**src/rtl/store_buf_pkg.sv**
```systemverilog
// Shared types and helpers for the store buffer: RISC-V store/load size
// encodings, the buffered entry layout and the access-size decode.
package store_buf_pkg;

  localparam int SB_DATA_WIDTH = 32;

  // Store sizes (funct3 of sb/sh/sw)
  localparam logic [2:0] F3_SB  = 3'b000;
  localparam logic [2:0] F3_SH  = 3'b001;
  localparam logic [2:0] F3_SW  = 3'b010;

  // Load sizes (funct3 of lb/lh/lw/lbu/lhu)
  localparam logic [2:0] F3_LB  = 3'b000;
  localparam logic [2:0] F3_LH  = 3'b001;
  localparam logic [2:0] F3_LW  = 3'b010;
  localparam logic [2:0] F3_LBU = 3'b100;
  localparam logic [2:0] F3_LHU = 3'b101;

  typedef struct packed {
    logic [SB_DATA_WIDTH-1:0] addr;
    logic [SB_DATA_WIDTH-1:0] data;
    logic [2:0]               funct3;
  } sb_entry_t;

  // Access size in bytes; signed/unsigned load variants share the store sizes.
  function automatic logic [2:0] size_bytes(input logic [2:0] funct3);
    case (funct3)
      F3_LB, F3_LBU: return 3'd1;
      F3_LH, F3_LHU: return 3'd2;
      default:       return 3'd4;
    endcase
  endfunction

  // Only sb, sh and sw are real stores worth buffering.
  function automatic logic is_store_f3(input logic [2:0] funct3);
    return (funct3 == F3_SB) || (funct3 == F3_SH) || (funct3 == F3_SW);
  endfunction

endpackage

```
**src/rtl/store_buffer_span_overlap.sv**
```systemverilog
// Word-granular overlap test between two byte accesses. Each access covers
// at most two consecutive words, so comparing first/last word indices
// pairwise is exact and stays correct across address wrap-around.
module span_overlap
  import store_buf_pkg::*;
#(
  parameter int DATA_WIDTH = 32
) (
  input  logic [DATA_WIDTH-1:0] a_addr,
  input  logic [2:0]            a_funct3,
  input  logic [DATA_WIDTH-1:0] b_addr,
  input  logic [2:0]            b_funct3,
  output logic                  overlap
);

  localparam int WW = DATA_WIDTH - 2;

  logic [2:0]    a_end_off, b_end_off;
  logic          a_cross, b_cross;
  logic [WW-1:0] a_first, a_last, b_first, b_last;

  // Offset of the last byte inside the first word; above 3 means the access
  // spills into the next word.
  assign a_end_off = {1'b0, a_addr[1:0]} + (size_bytes(a_funct3) - 3'd1);
  assign b_end_off = {1'b0, b_addr[1:0]} + (size_bytes(b_funct3) - 3'd1);
  assign a_cross   = (a_end_off > 3'd3);
  assign b_cross   = (b_end_off > 3'd3);

  assign a_first = a_addr[DATA_WIDTH-1:2];
  assign b_first = b_addr[DATA_WIDTH-1:2];
  assign a_last  = a_first + WW'(a_cross);
  assign b_last  = b_first + WW'(b_cross);

  assign overlap = (a_first == b_first) || (a_first == b_last) ||
                   (a_last  == b_first) || (a_last  == b_last);

endmodule

```
**src/rtl/store_buffer.sv**
```systemverilog
// Posted-write store buffer between the MEM stage and the data memory.
// Stores are queued in order and drained one per cycle from the head entry;
// loads overlapping any pending store raise ld_hazard.
// Optional macro STORE_BUF_FWD_EN adds word store-to-load forwarding
// (ld_fwd_valid / ld_fwd_data) for an lw fully covered by the youngest
// overlapping sw.
module store_buffer
  import store_buf_pkg::*;
#(
  parameter int DATA_WIDTH = SB_DATA_WIDTH,
  parameter int DEPTH      = 4
) (
  input  logic                  clk,
  input  logic                  rst_n,
  input  logic                  st_valid,
  output logic                  st_ready,
  input  logic [DATA_WIDTH-1:0] st_addr,
  input  logic [DATA_WIDTH-1:0] st_data,
  input  logic [2:0]            st_funct3,
  output logic                  mem_wen,
  output logic [DATA_WIDTH-1:0] mem_addr,
  output logic [DATA_WIDTH-1:0] mem_wdata,
  output logic [2:0]            mem_funct3,
  input  logic                  mem_ready,
  input  logic                  ld_valid,
  input  logic [DATA_WIDTH-1:0] ld_addr,
  input  logic [2:0]            ld_funct3,
  output logic                  ld_hazard,
  output logic                  empty
`ifdef STORE_BUF_FWD_EN
  ,
  output logic                  ld_fwd_valid,
  output logic [DATA_WIDTH-1:0] ld_fwd_data
`endif
);

  localparam int               PTR_W      = $clog2(DEPTH);
  localparam logic [PTR_W:0]   FULL_COUNT = (PTR_W + 1)'(DEPTH);

  sb_entry_t          entries [DEPTH];
  logic [DEPTH-1:0]   valid_q;
  logic [PTR_W-1:0]   head, tail;
  logic [PTR_W:0]     count;

  logic               push, enq, pop;
  logic [DEPTH-1:0]   overlap_vec, hit;
  logic               any_hit;

  // Handshake: a full buffer refuses stores even while it is draining.
  assign st_ready = (count != FULL_COUNT);
  assign push     = st_valid && st_ready;
  assign enq      = push && is_store_f3(st_funct3);
  assign empty    = (count == '0);
  assign mem_wen  = !empty && mem_ready;
  assign pop      = mem_wen;

  assign mem_addr   = empty ? '0 : entries[head].addr;
  assign mem_wdata  = empty ? '0 : entries[head].data;
  assign mem_funct3 = empty ? '0 : entries[head].funct3;

  // Entry payload write at the tail.
  // NOTE: payload storage has no reset; valid_q and count gate every read,
  // so only the control state needs clearing.
  always_ff @(posedge clk) begin
    if (enq) entries[tail] <= '{addr: st_addr, data: st_data, funct3: st_funct3};
  end

  // Pointer, occupancy and valid-bit bookkeeping.
  // NOTE: sequential state uses non-blocking assignments so every update
  // reads the pre-edge values of head/tail/count.
  always_ff @(posedge clk or negedge rst_n) begin
    if (!rst_n) begin
      head    <= '0;
      tail    <= '0;
      count   <= '0;
      valid_q <= '0;
    end else begin
      if (pop) begin
        head          <= head + 1'b1;
        valid_q[head] <= 1'b0;
      end
      if (enq) begin
        tail          <= tail + 1'b1;
        valid_q[tail] <= 1'b1;
      end
      case ({enq, pop})
        2'b10:   count <= count + 1'b1;
        2'b01:   count <= count - 1'b1;
        default: count <= count;
      endcase
    end
  end

  // One overlap comparator per entry against the current load.
  for (genvar i = 0; i < DEPTH; i++) begin : g_cmp
    span_overlap #(.DATA_WIDTH(DATA_WIDTH)) u_span_overlap (
      .a_addr   (entries[i].addr),
      .a_funct3 (entries[i].funct3),
      .b_addr   (ld_addr),
      .b_funct3 (ld_funct3),
      .overlap  (overlap_vec[i])
    );
  end

  assign hit     = valid_q & overlap_vec;
  assign any_hit = |hit;

`ifdef STORE_BUF_FWD_EN
  logic [PTR_W-1:0] young_idx;
  logic             fwd_ok;

  // Find the youngest overlapping entry by walking from head (oldest) forward.
  // NOTE: defaults first keep this block free of inferred latches.
  always_comb begin
    logic [PTR_W-1:0] idx;
    idx       = '0;
    young_idx = head;
    for (int k = 0; k < DEPTH; k++) begin
      idx = head + PTR_W'(k);
      if (hit[idx]) young_idx = idx;
    end
  end

  // An aligned lw fully covered by an aligned sw to the same word can take
  // the store data directly; the sw overwrites every byte of that word.
  assign fwd_ok = any_hit &&
                  (entries[young_idx].funct3 == F3_SW) &&
                  (entries[young_idx].addr[1:0] == 2'b00) &&
                  (entries[young_idx].addr[DATA_WIDTH-1:2] == ld_addr[DATA_WIDTH-1:2]) &&
                  (ld_funct3 == F3_LW) &&
                  (ld_addr[1:0] == 2'b00);

  assign ld_fwd_valid = ld_valid && fwd_ok;
  assign ld_fwd_data  = ld_fwd_valid ? entries[young_idx].data : '0;
  assign ld_hazard    = ld_valid && any_hit && !fwd_ok;
`else
  assign ld_hazard    = ld_valid && any_hit;
`endif

endmodule

```
**config.mk**
```make
export PLATFORM = ihp-sg13g2
export DESIGN_NAME = store_buffer
export DESIGN_NICKNAME = d
export VERILOG_FILES = /design/src/rtl/store_buf_pkg.sv /design/src/rtl/store_buffer_span_overlap.sv /design/src/rtl/store_buffer.sv
export SDC_FILE = /design/constraint.sdc
export NUM_CORES = 1
export LEC_CHECK = 0
export BUFFER_PORTS_ARGS = -buffer_cell sg13g2_buf_2
export CAP_MARGIN = 20
export CORE_ASPECT_RATIO = 0.9
export CORE_MARGIN = 20
export CORE_UTILIZATION = 60
export DETAILED_ROUTE_END_ITERATION = 7
export GPL_TIMING_DRIVEN = 0
export PLACE_DENSITY_LB_ADDON = 0.12
export SLEW_MARGIN = 20
export SYNTH_ARGS = -nofsm -noshare
export SYNTH_HDL_FRONTEND = slang
export SYNTH_SLANG_ARGS = --single-unit
```
**constraint.sdc**
```tcl
create_clock -name clk -period 4.8 [get_ports clk]
set_input_delay 0.24 -clock clk [delete_from_list [all_inputs] [get_ports clk]]
set_output_delay 0.24 -clock clk [all_outputs]
set_load 0.02 [all_outputs]
```
==> results.py, run 1 <==
metrics = {
    "run_status": {
        "status": "finished clean",
    },
    "cells_and_area": {
        "final.fill_count": 2827,
        "ff_latch_area_um2": 13700,
        "commonest_non_fill_non_tap_cell_in_the_layout": "buf_1",
        "layout-area-overhead-vs-synth_pct": 16.3,
        "post-route-cell-area_um2": 43700,
        "nets": 2904,
        "multiInputGateArea_um2": 20700,
        "layoutNonFillerInstCount": 2801,
        "most-common-layout-cells": "buf_1 (310), mux2_1 (296), dfrbpq_1 (279)",
        "n_antenna_cell": 0,
        "post_route_cells_drive_above_1_share_pct": 11.1,
        "postLayoutCoreUtil_pct": 70.7,
    },
    "routing": {
        "dr.max_layer_used": "Metal5",
        "via_density_per_instance": 6.82,
        "vias": 19100,
        "overall_routed_net_length_mm": 101,
        "detail_route.first_pass.iterations": 5,
        "drt_iter0_drc": 2009,
        "drt_drc_violations_left": 0,
        "post_drt_antenna_nets": 0,
        "routedWlPerCell_um": 36.2,
        "detail_route.wirelength.metal2_mm": 47.5,
        "metal4WireLength_mm": 10.3,
        "metal3_routed_length_mm": 41.6,
    },
    "clocking": {
        "h-tree-depth": 3,
        "cts_tree": "done",
        "clk_root_buffer_cell": "buf_8",
        "cts_sinks": 279,
        "cts.reportedPaths.clkPinSlew_ns": 0.03,
        "max-clock-path-buffers": 3,
        "clock_latency_at_the_later_pin_of_the_worst_skew_pair_ns": 0.33,
        "postCtsSetupBuffers": 0,
        "cts_hold_repair.buffers": 0,
        "cts_resized": 0,
        "cts-buffers-inserted": 44,
    },
    "setup_path": {
        "worst-setup-path-type": "flip-flop to output port",
        "critPathRequiredTime_ns": 4.56,
        "r2r_setup_slack_ns": 2.24,
        "worst_r2r_endpoint": "entries[1][58]",
        "cp-end-kind": "output port",
        "r2r_start": "count[1]",
        "critical_path.startpoint_type": "flip-flop",
        "rr_worst_depth": 12,
        "worst_path_fanout_max": 8,
        "crit_end": "ld_hazard",
        "timing.critical_path.from": "entries[1][38]",
        "worst-endpoint-arrival_ns": 3.11,
    },
    "floorplanning": {
        "fp.coreArea_um2": 61800,
        "initial_core_util_pct": 60.8,
        "floorplan.die.width_um": 304,
        "taps": 0,
        "die_height_um": 277,
        "die_footprint_um2": 84200,
        "number_of_rows_in_the_core_area": 62,
        "floorplan.io_pins": 178,
    },
    "synth": {
        "ys_ff_latch": 279,
        "muxShareOfSynthArea_pct": 21.3,
        "synthesis.instances": 2225,
        "post_synth_xor_area_fraction_pct": 7.77,
        "synth_cell_type_count": 38,
        "postSynthAreaPerCell_um2": 16.9,
        "combinational_family_with_the_most_area_after_synthesis": "multiplexers",
        "post_synthesis_cell_area_um2": 37600,
        "cell_types_with_the_largest_area_share_after_synthesis": "dfrbpq_1 (36%), mux2_1 (14%), mux4_1 (6.9%)",
        "yosys.area.top_type": "dfrbpq_1",
        "synth_simple_gate_area_share_pct": 19.7,
        "synth_compound_gate_area_share_pct": 6.46,
        "seq_area_frac_synth_pct": 36.4,
        "synth_top_area_share_pct": 36.4,
        "synthesis.yosys.warnings": 1,
    },
    "timing": {
        "max_clock_freq_mhz": 299,
        "setup-tns-final_ns": 0,
        "report.final.setup_viol": 0,
        "maxSlewHeadroom_pct": 80.7,
        "fin_crit_ns": 3.35,
        "fanout_violations": 0,
        "timing_max_transition_violations_final": 0,
        "actual_transition_at_the_worst_max_transition_pin_ns": 0.483,
        "rsz_0062_raised_after_global_routing": "false",
        "final_min_period_over_clock_period_pct": 69.7,
        "clock_skew_ns": 0.0171,
        "report.final.hold_viol_count": 0,
    },
    "pwr": {
        "internal_power_uw": 8890,
        "p_per_area_nw_per_um2": 302,
        "vdd.ir_drop.worst_uv": 4810,
        "power_frac_clock_pct": 15.6,
        "power.switching_uw": 4300,
        "power.share.switching_pct": 32.6,
        "p_seq_share_pct": 38.1,
        "share_comb_of_total_power_pct": 46.3,
        "total_leakage_power_uw": 1.42,
    },
    "grt": {
        "wire_length_of_the_first_global_routing_pass_mm": 146,
        "grt_pass1_vias": 18500,
        "total_routing_usage_gr_pct": 15.3,
        "number_of_antenna_violations_at_the_first_check_in_global_routing": 0,
        "pin_count_of_the_biggest_net_entering_global_routing": 9,
        "gr-total-overflow": 0,
    },
    "place": {
        "hpwl_mm": 83.4,
        "routabilityCongestion": 0.701,
        "io_buffers": 145,
        "dp_cells": 2751,
        "placed_area_um2": 41600,
    },
    "min_path": {
        "hp-class": "input pin to async pin",
    },
    "job": {
        "maxCapViolCount": 0,
    },
}
registers in the layout, indices dropped and copies added, names as in the netlist:
register	flops
count	3
entries	268
head	2
tail	2
valid_q	4
cell usage after synthesis:
master,n
a21o_1,25
a21oi_1,79
a21oi_2,1
a221oi_1,21
a22oi_1,31
and2_1,36
and3_1,22
and4_1,22
buf_1,196
buf_16,1
buf_2,54
buf_4,32
buf_8,18
dfrbpq_1,279
inv_1,56
mux2_1,296
mux2_2,1
mux4_1,68
nand2_1,107
nand2_2,1
nand2b_1,50
nand3_1,77
nand3b_1,17
nand4_1,74
nor2_1,106
nor2_2,1
nor2b_1,96
nor3_1,65
nor3_2,5
nor4_1,57
nor4_2,4
o21ai_1,81
or2_1,24
or3_1,11
or4_1,9
tiehi,1
xnor2_1,122
xor2_1,79
power by group through the flow:
| stage | Sequential, uW | Clock, uW | Combinational, uW |
|---|---|---|---|
| 2_1_floorplan | 4920 | 0 | 4230 |
| 3_3_place_gp | 5000 | 0 | 5740 |
| 3_5_place_dp | 5050 | 0 | 5990 |
| 4_1_cts | 5030 | 2050 | 6030 |
| 5_1_grt | 5100 | 2140 | 6470 |
| 6_report | 5030 | 2060 | 6110 |
final cells by class:
class,count,area share (%)
plain buffers,301,6.52
flip-flops and latches,279,31.3
inverters,56,0.698
clock inverters,1,0.0125
tie cells,268,4.45
clock buffers,49,4.64
multi-input cells,1588,47.5
repair buffers,259,4.91
metrics by stage:
step | hold slack, ns | power (uW) | setup slack, ns
floorplan | 0.254 | 9150 | 2.53
global placement | 0.264 | 10700 | 2.06
detailed placement | 0.274 | 11000 | 1.90
CTS | 0.106 | 13100 | 1.48
global route | 0.0838 | 13700 | 1.39
finish | 0.128 | 13200 | 1.45
layer usage:
layer | vias to the layer above | GRT usage [%]
Metal5 | - | 0.798
Metal4 | 99 | 1.88
Metal3 | 1241 | 22.6
Metal2 | 8801 | 37.6
Metal1 | 8967 | -
critical path: stages, from the launching register on:
cell and delay (ns):
dfrbpq_1 0.17, buf_4 0.09, buf_1 0.18, nand4_1 0.18, a21oi_1 0.11, buf_2 0.14, buf_1 0.27, nand4_1 0.29
mux2_1 0.20, a221oi_1 0.07, nor4_1 0.39, nand3_1 0.20, nor3_1 0.15, o21ai_1 0.08, a21oi_1 0.07, a21o_1 0.08
buf_2 0.13
worst min path at each step:
| stage | from | to | slack (ns) | cells past startpoint |
|---|---|---|---|---|
| after global placement | entries[3][2] | entries[3][2] | 0.26 | 1 |
| after floorplan | entries[1][2] | entries[1][2] | 0.25 | 1 |
| after detailed placement | entries[3][2] | entries[3][2] | 0.27 | 1 |
| after global routing | st_addr[19] | entries[1][54] | 0.08 | 2 |
| final | rst_n | valid_q[3] | 0.13 | 1 |
| after CTS | rst_n | valid_q[2] | 0.11 | 1 |
cell families after synthesis:
group | after synthesis
AO/OA/AOI/OAI | 238
AND/OR/NAND/NOR | 784
XOR/XNOR | 201
multiplexers | 365
flip-flops | 279
buffers and inverters | 357
other | 1
Power figures use the tool's default switching activity.
==> run 2, diff against run 1 <==
--- a/config.mk
+++ b/config.mk
@@ -9,7 +9,7 @@
 export CAP_MARGIN = 20
 export CORE_ASPECT_RATIO = 0.9
 export CORE_MARGIN = 20
-export CORE_UTILIZATION = 60
+export CORE_UTILIZATION = 56
 export DETAILED_ROUTE_END_ITERATION = 7
 export GPL_TIMING_DRIVEN = 0
 export PLACE_DENSITY_LB_ADDON = 0.12
==> constraint.sdc (replaced) <==
create_clock -name clk -period 3 [get_ports clk]
set_input_delay 0.15 -clock clk [delete_from_list [all_inputs] [get_ports clk]]
set_output_delay 0.15 -clock clk [all_outputs]
set_load 0.02 [all_outputs]
==> results.py, run 2 (synthesis gave the netlist of run 1 again) <==
metrics = {
    "timing": {
        "report.final.hold_viol_count": 0,
        "clock_skew_ns": 0.0207,
        "report.final.setup_viol": 0,
        "fin_crit_ns": 2.94,
        "maxSlewHeadroom_pct": 79.7,
        "fanout_violations": 0,
        "final_min_period_over_clock_period_pct": 98.1,
        "timing.final.ws_setup_ns": 0.0566,
        "max_clock_freq_mhz": 340,
        "hold_slack_ns": 0.0336,
        "timing_max_transition_violations_final": 0,
        "actual_transition_at_the_worst_max_transition_pin_ns": 0.508,
    },
    "setup_path": {
        "critical_path.startpoint_type": "flip-flop",
        "r2r_setup_slack_ns": 0.56,
        "timing.critical_path.from": "entries[1][38]",
        "critPathRequiredTime_ns": 2.85,
        "worst_path_fanout_max": 8,
        "worst-setup-path-type": "flip-flop to output port",
        "cp-end-kind": "output port",
        "cp_slowest_cell": "nor4_2",
        "r2r_start": "count[0]",
        "critical-path-max-stage-delay_ns": 0.28,
        "timing.critical_path.mode_cell": "buf_2",
        "path_cells": "buf_4 > buf_2 > nand4_1 > a21oi_1 > buf_2 > buf_4 > nand4_1 > buf_2 > mux2_1 > a221oi_1 > nor4_2 > nand3_1 > nor3_1 > o21ai_1 > a21oi_1 > a21o_1 > buf_2",
        "worst-endpoint-arrival_ns": 2.79,
    },
    "routing": {
        "vias": 19100,
        "drt_drc_violations_left": 0,
        "via_density_per_instance": 6.76,
        "overall_routed_net_length_mm": 102,
        "routedWlPerCell_um": 36.4,
        "post_drt_antenna_nets": 0,
        "detail_route.first_pass.iterations": 5,
        "drt_iter0_drc": 1694,
    },
    "floorplanning": {
        "number_of_rows_in_the_core_area": 64,
        "floorplan.io_pins": 178,
        "die_height_um": 286,
        "taps": 0,
        "die_footprint_um2": 89400,
        "fp.coreArea_um2": 66000,
        "floorplan.die.width_um": 313,
        "initial_core_util_pct": 56.9,
    },
    "place": {
        "post-place-ws_ns": 0.0996,
        "routabilityCongestion": 0.716,
        "hpwl_mm": 84.3,
        "io_buffers": 145,
    },
    "job": {
        "maxCapViolCount": 0,
    },
    "cells_and_area": {
        "nets": 2921,
        "most-common-layout-cells": "buf_1 (302), mux2_1 (296), dfrbpq_1 (279)",
        "layout-area-overhead-vs-synth_pct": 17.2,
        "max_flop_register": "entries",
        "n_antenna_cell": 0,
        "post_route_cells_drive_above_1_share_pct": 12.1,
        "commonest_non_fill_non_tap_cell_in_the_layout": "buf_1",
        "largest_register_ff_count": 268,
        "postLayoutCoreUtil_pct": 66.7,
        "final.fill_count": 3215,
        "top_regs": "entries x268, valid_q x4, count x3",
    },
    "pwr": {
        "finalPower_uw": 21200,
        "p_per_area_nw_per_um2": 481,
        "total_leakage_power_uw": 1.65,
        "vdd.ir_drop.worst_uv": 10100,
    },
    "grt": {
        "grt_pass1_vias": 18700,
        "number_of_antenna_violations_at_the_first_check_in_global_routing": 0,
        "pin_count_of_the_biggest_net_entering_global_routing": 9,
        "gr-total-overflow": 0,
        "wire_length_of_the_first_global_routing_pass_mm": 146,
        "total_routing_usage_gr_pct": 14.5,
    },
    "clocking": {
        "clk_root_buffer_cell": "buf_8",
        "clock_latency_at_the_later_pin_of_the_worst_skew_pair_ns": 0.33,
        "max-clock-path-buffers": 3,
        "h-tree-depth": 3,
        "cts_sinks": 279,
        "cts.reportedPaths.clkPinSlew_ns": 0.03,
        "cts_tree": "done",
        "cts-buffers-inserted": 44,
    },
    "run_status": {
        "status": "finished clean",
    },
    "min_path": {
        "hp-class": "input pin to async pin",
    },
}
## run 2: power by group
group,internal [uW],total (uW),switching (uW)
Clock,2150,3310,1160
Sequential,7500,8030,526
Combinational,4590,9840,5240
## run 2: final timing paths
path | end | cells after the start
worst max-delay path | ld_hazard | 17
worst min-delay path | valid_q[1] | 1
worst max register to register | entries[1][56] | 12
worst min register to register | entries[1][2] | 1
max in group asynchronous | tail[1] | 2
min in group clk | entries[1][60] | 2
## run 2: what timing repair did
item | 4_1_cts | 5_1_grt
setup buffers | 4 | 6
endpoints found under the hold margin | 2 | 14
hold buffers | 1 | 6
setup endpoints to repair | 1 | 1
gates resized for setup | 5 | 18
pin swaps | 3 | 8
## run 2: per-layer routing
| layer | wire length (um) | part of all wire (%) | global-route usage [%] | vias up |
|---|---|---|---|---|
| Metal5 | 1910 | 1.9 | 0.745 | - |
| Metal4 | 10200 | 9.9 | 2.04 | 104 |
| Metal3 | 43000 | 42 | 22.2 | 1206 |
| Metal2 | 47400 | 46 | 34.7 | 8761 |
| Metal1 | - | - | - | 8987 |
## run 2: worst max-delay path: cells and delay by family, from the launching register on
family,cells,cell delay (ns)
AO/OA/AOI/OAI,5,0.50
AND/OR/NAND/NOR,5,0.86
multiplexers,1,0.15
flip-flops,1,0.17
buffers and inverters,6,0.78
## run 2: area by class of cell
cell class | count | area [um^2] | share of cell area [%]
multi-input combinational | 1588 | 20800 | 47.3
tie | 268 | 1950 | 4.42
timing repair buffer | 276 | 2380 | 5.41
sequential | 279 | 13700 | 31.1
buffer | 301 | 2850 | 6.47
inverter | 56 | 305 | 0.693
clock inverter | 1 | 5.44 | 0.0124
clock buffer | 49 | 2030 | 4.61
## run 2: stage by stage
| stage | cells | cell area (um^2) | TNS, ns |
|---|---|---|---|
| after detailed placement | 2751 | 41600 | 0 |
| after floorplan | 2492 | 39500 | 0 |
| after global placement | 2637 | 40800 | 0 |
| final | 2818 | 44000 | 0 |
| after CTS | 2806 | 43800 | 0 |
| after global routing | 2818 | 44000 | -0.000590 |
==> run 3, diff against run 2 <==
--- a/config.mk
+++ b/config.mk
@@ -9,7 +9,7 @@
 export CAP_MARGIN = 20
 export CORE_ASPECT_RATIO = 0.9
 export CORE_MARGIN = 20
-export CORE_UTILIZATION = 56
+export CORE_UTILIZATION = 35
 export DETAILED_ROUTE_END_ITERATION = 7
 export GPL_TIMING_DRIVEN = 0
 export PLACE_DENSITY_LB_ADDON = 0.12
==> results.py, run 3 (synthesis gave the netlist of run 1 again) <==
metrics = {
    "clocking": {
        "clk_root_buffer_cell": "buf_16",
        "cts.reportedPaths.clkPinSlew_ns": 0.03,
        "cts_sinks": 279,
        "cts_hold_repair.buffers": 0,
        "h-tree-depth": 3,
        "cts_tree": "done",
        "max-clock-path-buffers": 3,
        "cts-buffers-inserted": 44,
        "clock_latency_at_the_later_pin_of_the_worst_skew_pair_ns": 0.29,
    },
    "grt": {
        "pin_count_of_the_biggest_net_entering_global_routing": 9,
        "grt_pass1_vias": 18500,
        "gr-total-overflow": 0,
        "total_routing_usage_gr_pct": 10.8,
        "number_of_antenna_violations_at_the_first_check_in_global_routing": 0,
        "wire_length_of_the_first_global_routing_pass_mm": 159,
    },
    "setup_path": {
        "timing.critical_path.from": "ld_addr[0]",
        "worst_path_fanout_max": 8,
        "worst_path_dominant_cell_family": "compound AO/OA/AOI/OAI gates",
        "critical_path.startpoint_type": "input pin",
        "worst-setup-path-type": "input pin to output port",
        "timing.critical_path.mode_cell": "buf_1",
        "rr_worst_depth": 12,
        "cp_slowest_cell": "a221oi_1",
        "worst_r2r_endpoint": "entries[1][52]",
        "worst-endpoint-arrival_ns": 2.68,
        "critPathRequiredTime_ns": 2.85,
        "path_cells": "buf_2 > o21ai_1 > buf_1 > buf_1 > a21o_1 > buf_4 > nor3_2 > buf_8 > or2_1 > buf_1 > nor2_1 > o21ai_1 > a221oi_1 > nand4_1 > or4_1 > nand3_1 > a21o_2 > buf_8",
        "r2r_setup_slack_ns": 0.40,
        "r2r_start": "count[0]",
        "critical_path.n_buffers_inverters": 7,
        "cp-end-kind": "output port",
        "critical-path-max-stage-delay_ns": 0.29,
    },
    "pwr": {
        "power_frac_clock_pct": 16.6,
        "power.switching_uw": 7170,
        "p_per_area_nw_per_um2": 490,
        "p_seq_share_pct": 37.1,
        "vdd.ir_drop.worst_uv": 14600,
        "power.share.switching_pct": 33.1,
        "total_leakage_power_uw": 4.08,
        "finalPower_uw": 21700,
        "share_comb_of_total_power_pct": 46.3,
        "internal_power_uw": 14500,
    },
    "routing": {
        "drt_drc_violations_left": 0,
        "via_density_per_instance": 6.55,
        "metal4WireLength_mm": 7.18,
        "post_drt_antenna_nets": 0,
        "routedWlPerCell_um": 40.6,
        "vias": 18400,
        "detail_route.wirelength.metal2_mm": 56.2,
        "metal3_routed_length_mm": 50.6,
        "overall_routed_net_length_mm": 114,
        "drt_iter0_drc": 1449,
        "detail_route.first_pass.iterations": 5,
    },
    "floorplanning": {
        "initial_core_util_pct": 35.5,
        "die_footprint_um2": 135000,
        "floorplan.die.width_um": 385,
        "fp.coreArea_um2": 106000,
        "die_height_um": 351,
        "number_of_rows_in_the_core_area": 81,
        "floorplan.io_pins": 178,
        "taps": 0,
    },
    "cells_and_area": {
        "largest_register_ff_count": 268,
        "top_regs": "entries x268, valid_q x4, count x3",
        "commonest_non_fill_non_tap_cell_in_the_layout": "buf_1",
        "post_route_cells_drive_above_1_share_pct": 12.7,
        "layout-area-overhead-vs-synth_pct": 17.8,
        "n_antenna_cell": 0,
        "nets": 2919,
        "postLayoutCoreUtil_pct": 41.9,
        "max_flop_register": "entries",
        "most-common-layout-cells": "buf_1 (298), mux2_1 (296), dfrbpq_1 (278)",
    },
    "min_path": {
        "min_from": "st_addr[21]",
        "worstHoldEndpoint": "entries[2][56]",
        "hp-class": "input pin to flip-flop",
        "holdPathStages": 2,
    },
    "timing": {
        "clock_skew_ns": 0.0159,
        "max_clock_freq_mhz": 354,
        "report.final.setup_viol": 0,
        "timing.final.ws_setup_ns": 0.172,
        "maxSlewHeadroom_pct": 78.8,
        "timing_max_transition_violations_final": 0,
        "report.final.hold_viol_count": 0,
        "hold_slack_ns": 0.0742,
        "rsz_0062_raised_after_global_routing": "false",
        "actual_transition_at_the_worst_max_transition_pin_ns": 0.531,
        "final_min_period_over_clock_period_pct": 94.3,
        "fin_crit_ns": 2.83,
        "fanout_violations": 0,
        "setup-tns-final_ns": 0,
    },
    "run_status": {
        "status": "finished clean",
    },
    "place": {
        "hpwl_mm": 94.9,
        "routabilityCongestion": 0.577,
        "io_buffers": 145,
        "post-place-ws_ns": -0.0703,
    },
    "job": {
        "maxCapViolCount": 0,
    },
}
-- run 3: how the worst max path moves through the flow --
stage	endpoint	slack, ns	cells past startpoint
final	ld_hazard	0.17	18
after global placement	ld_hazard	0.09	15
after CTS	ld_hazard	0.009	16
after floorplan	ld_hazard	0.91	16
after global routing	ld_hazard	0.02	14
after detailed placement	ld_hazard	-0.07	17
-- run 3: area by class of cell --
class / count / area, um^2
Fill cell: 6545 / 61400
Multi-Input combinational cell: 1588 / 20900
Sequential cell: 279 / 13700
Buffer: 300 / 2880
Timing Repair Buffer: 275 / 2360
Clock buffer: 49 / 2220
Tie cell: 268 / 1950
Inverter: 56 / 305
Clock inverter: 1 / 5.44
-- run 3: power by group through the flow --
stage               sequential [uW]  clock [uW]  combinational [uW]
floorplan                      7880           0                6760
global placement               8020           0                9620
detailed placement             8070           0                9930
CTS                            8040        3640               10000
global route                   8160        3780               10800
finish                         8030        3600               10000
-- run 3: timing repair --
| item | CTS | global route |
|---|---|---|
| pin swaps | 4 | 27 |
| endpoints found under the setup margin | 1 | 1 |
| resized for setup | 13 | 37 |
| setup buffers | 4 | 12 |
-- run 3: metrics by stage --
stage	area [um^2]	cells
6_report	44300	2816
5_1_grt	44300	2816
4_1_cts	44000	2805
3_5_place_dp	41600	2751
3_3_place_gp	40800	2637
2_1_floorplan	39500	2492
-- run 3: worst reg2reg max path: cells and delay by family, from the launching register on --
kind,cells,stage delay [ns]
muxes,1,0.23
DFF,1,0.16
and+or+nand+nor,3,0.28
buffers and inverters,7,1.75
AOI/OAI and AO/OA,1,0.08
-- run 3: layer usage --
metal | share of wire [%] | GRT usage [%] | vias up
Metal5 | 0.34 | 0.0301 | -
Metal4 | 6.3 | 0.795 | 31
Metal3 | 44 | 17.5 | 783
Metal2 | 49 | 25.7 | 8632
Metal1 | - | - | 8995
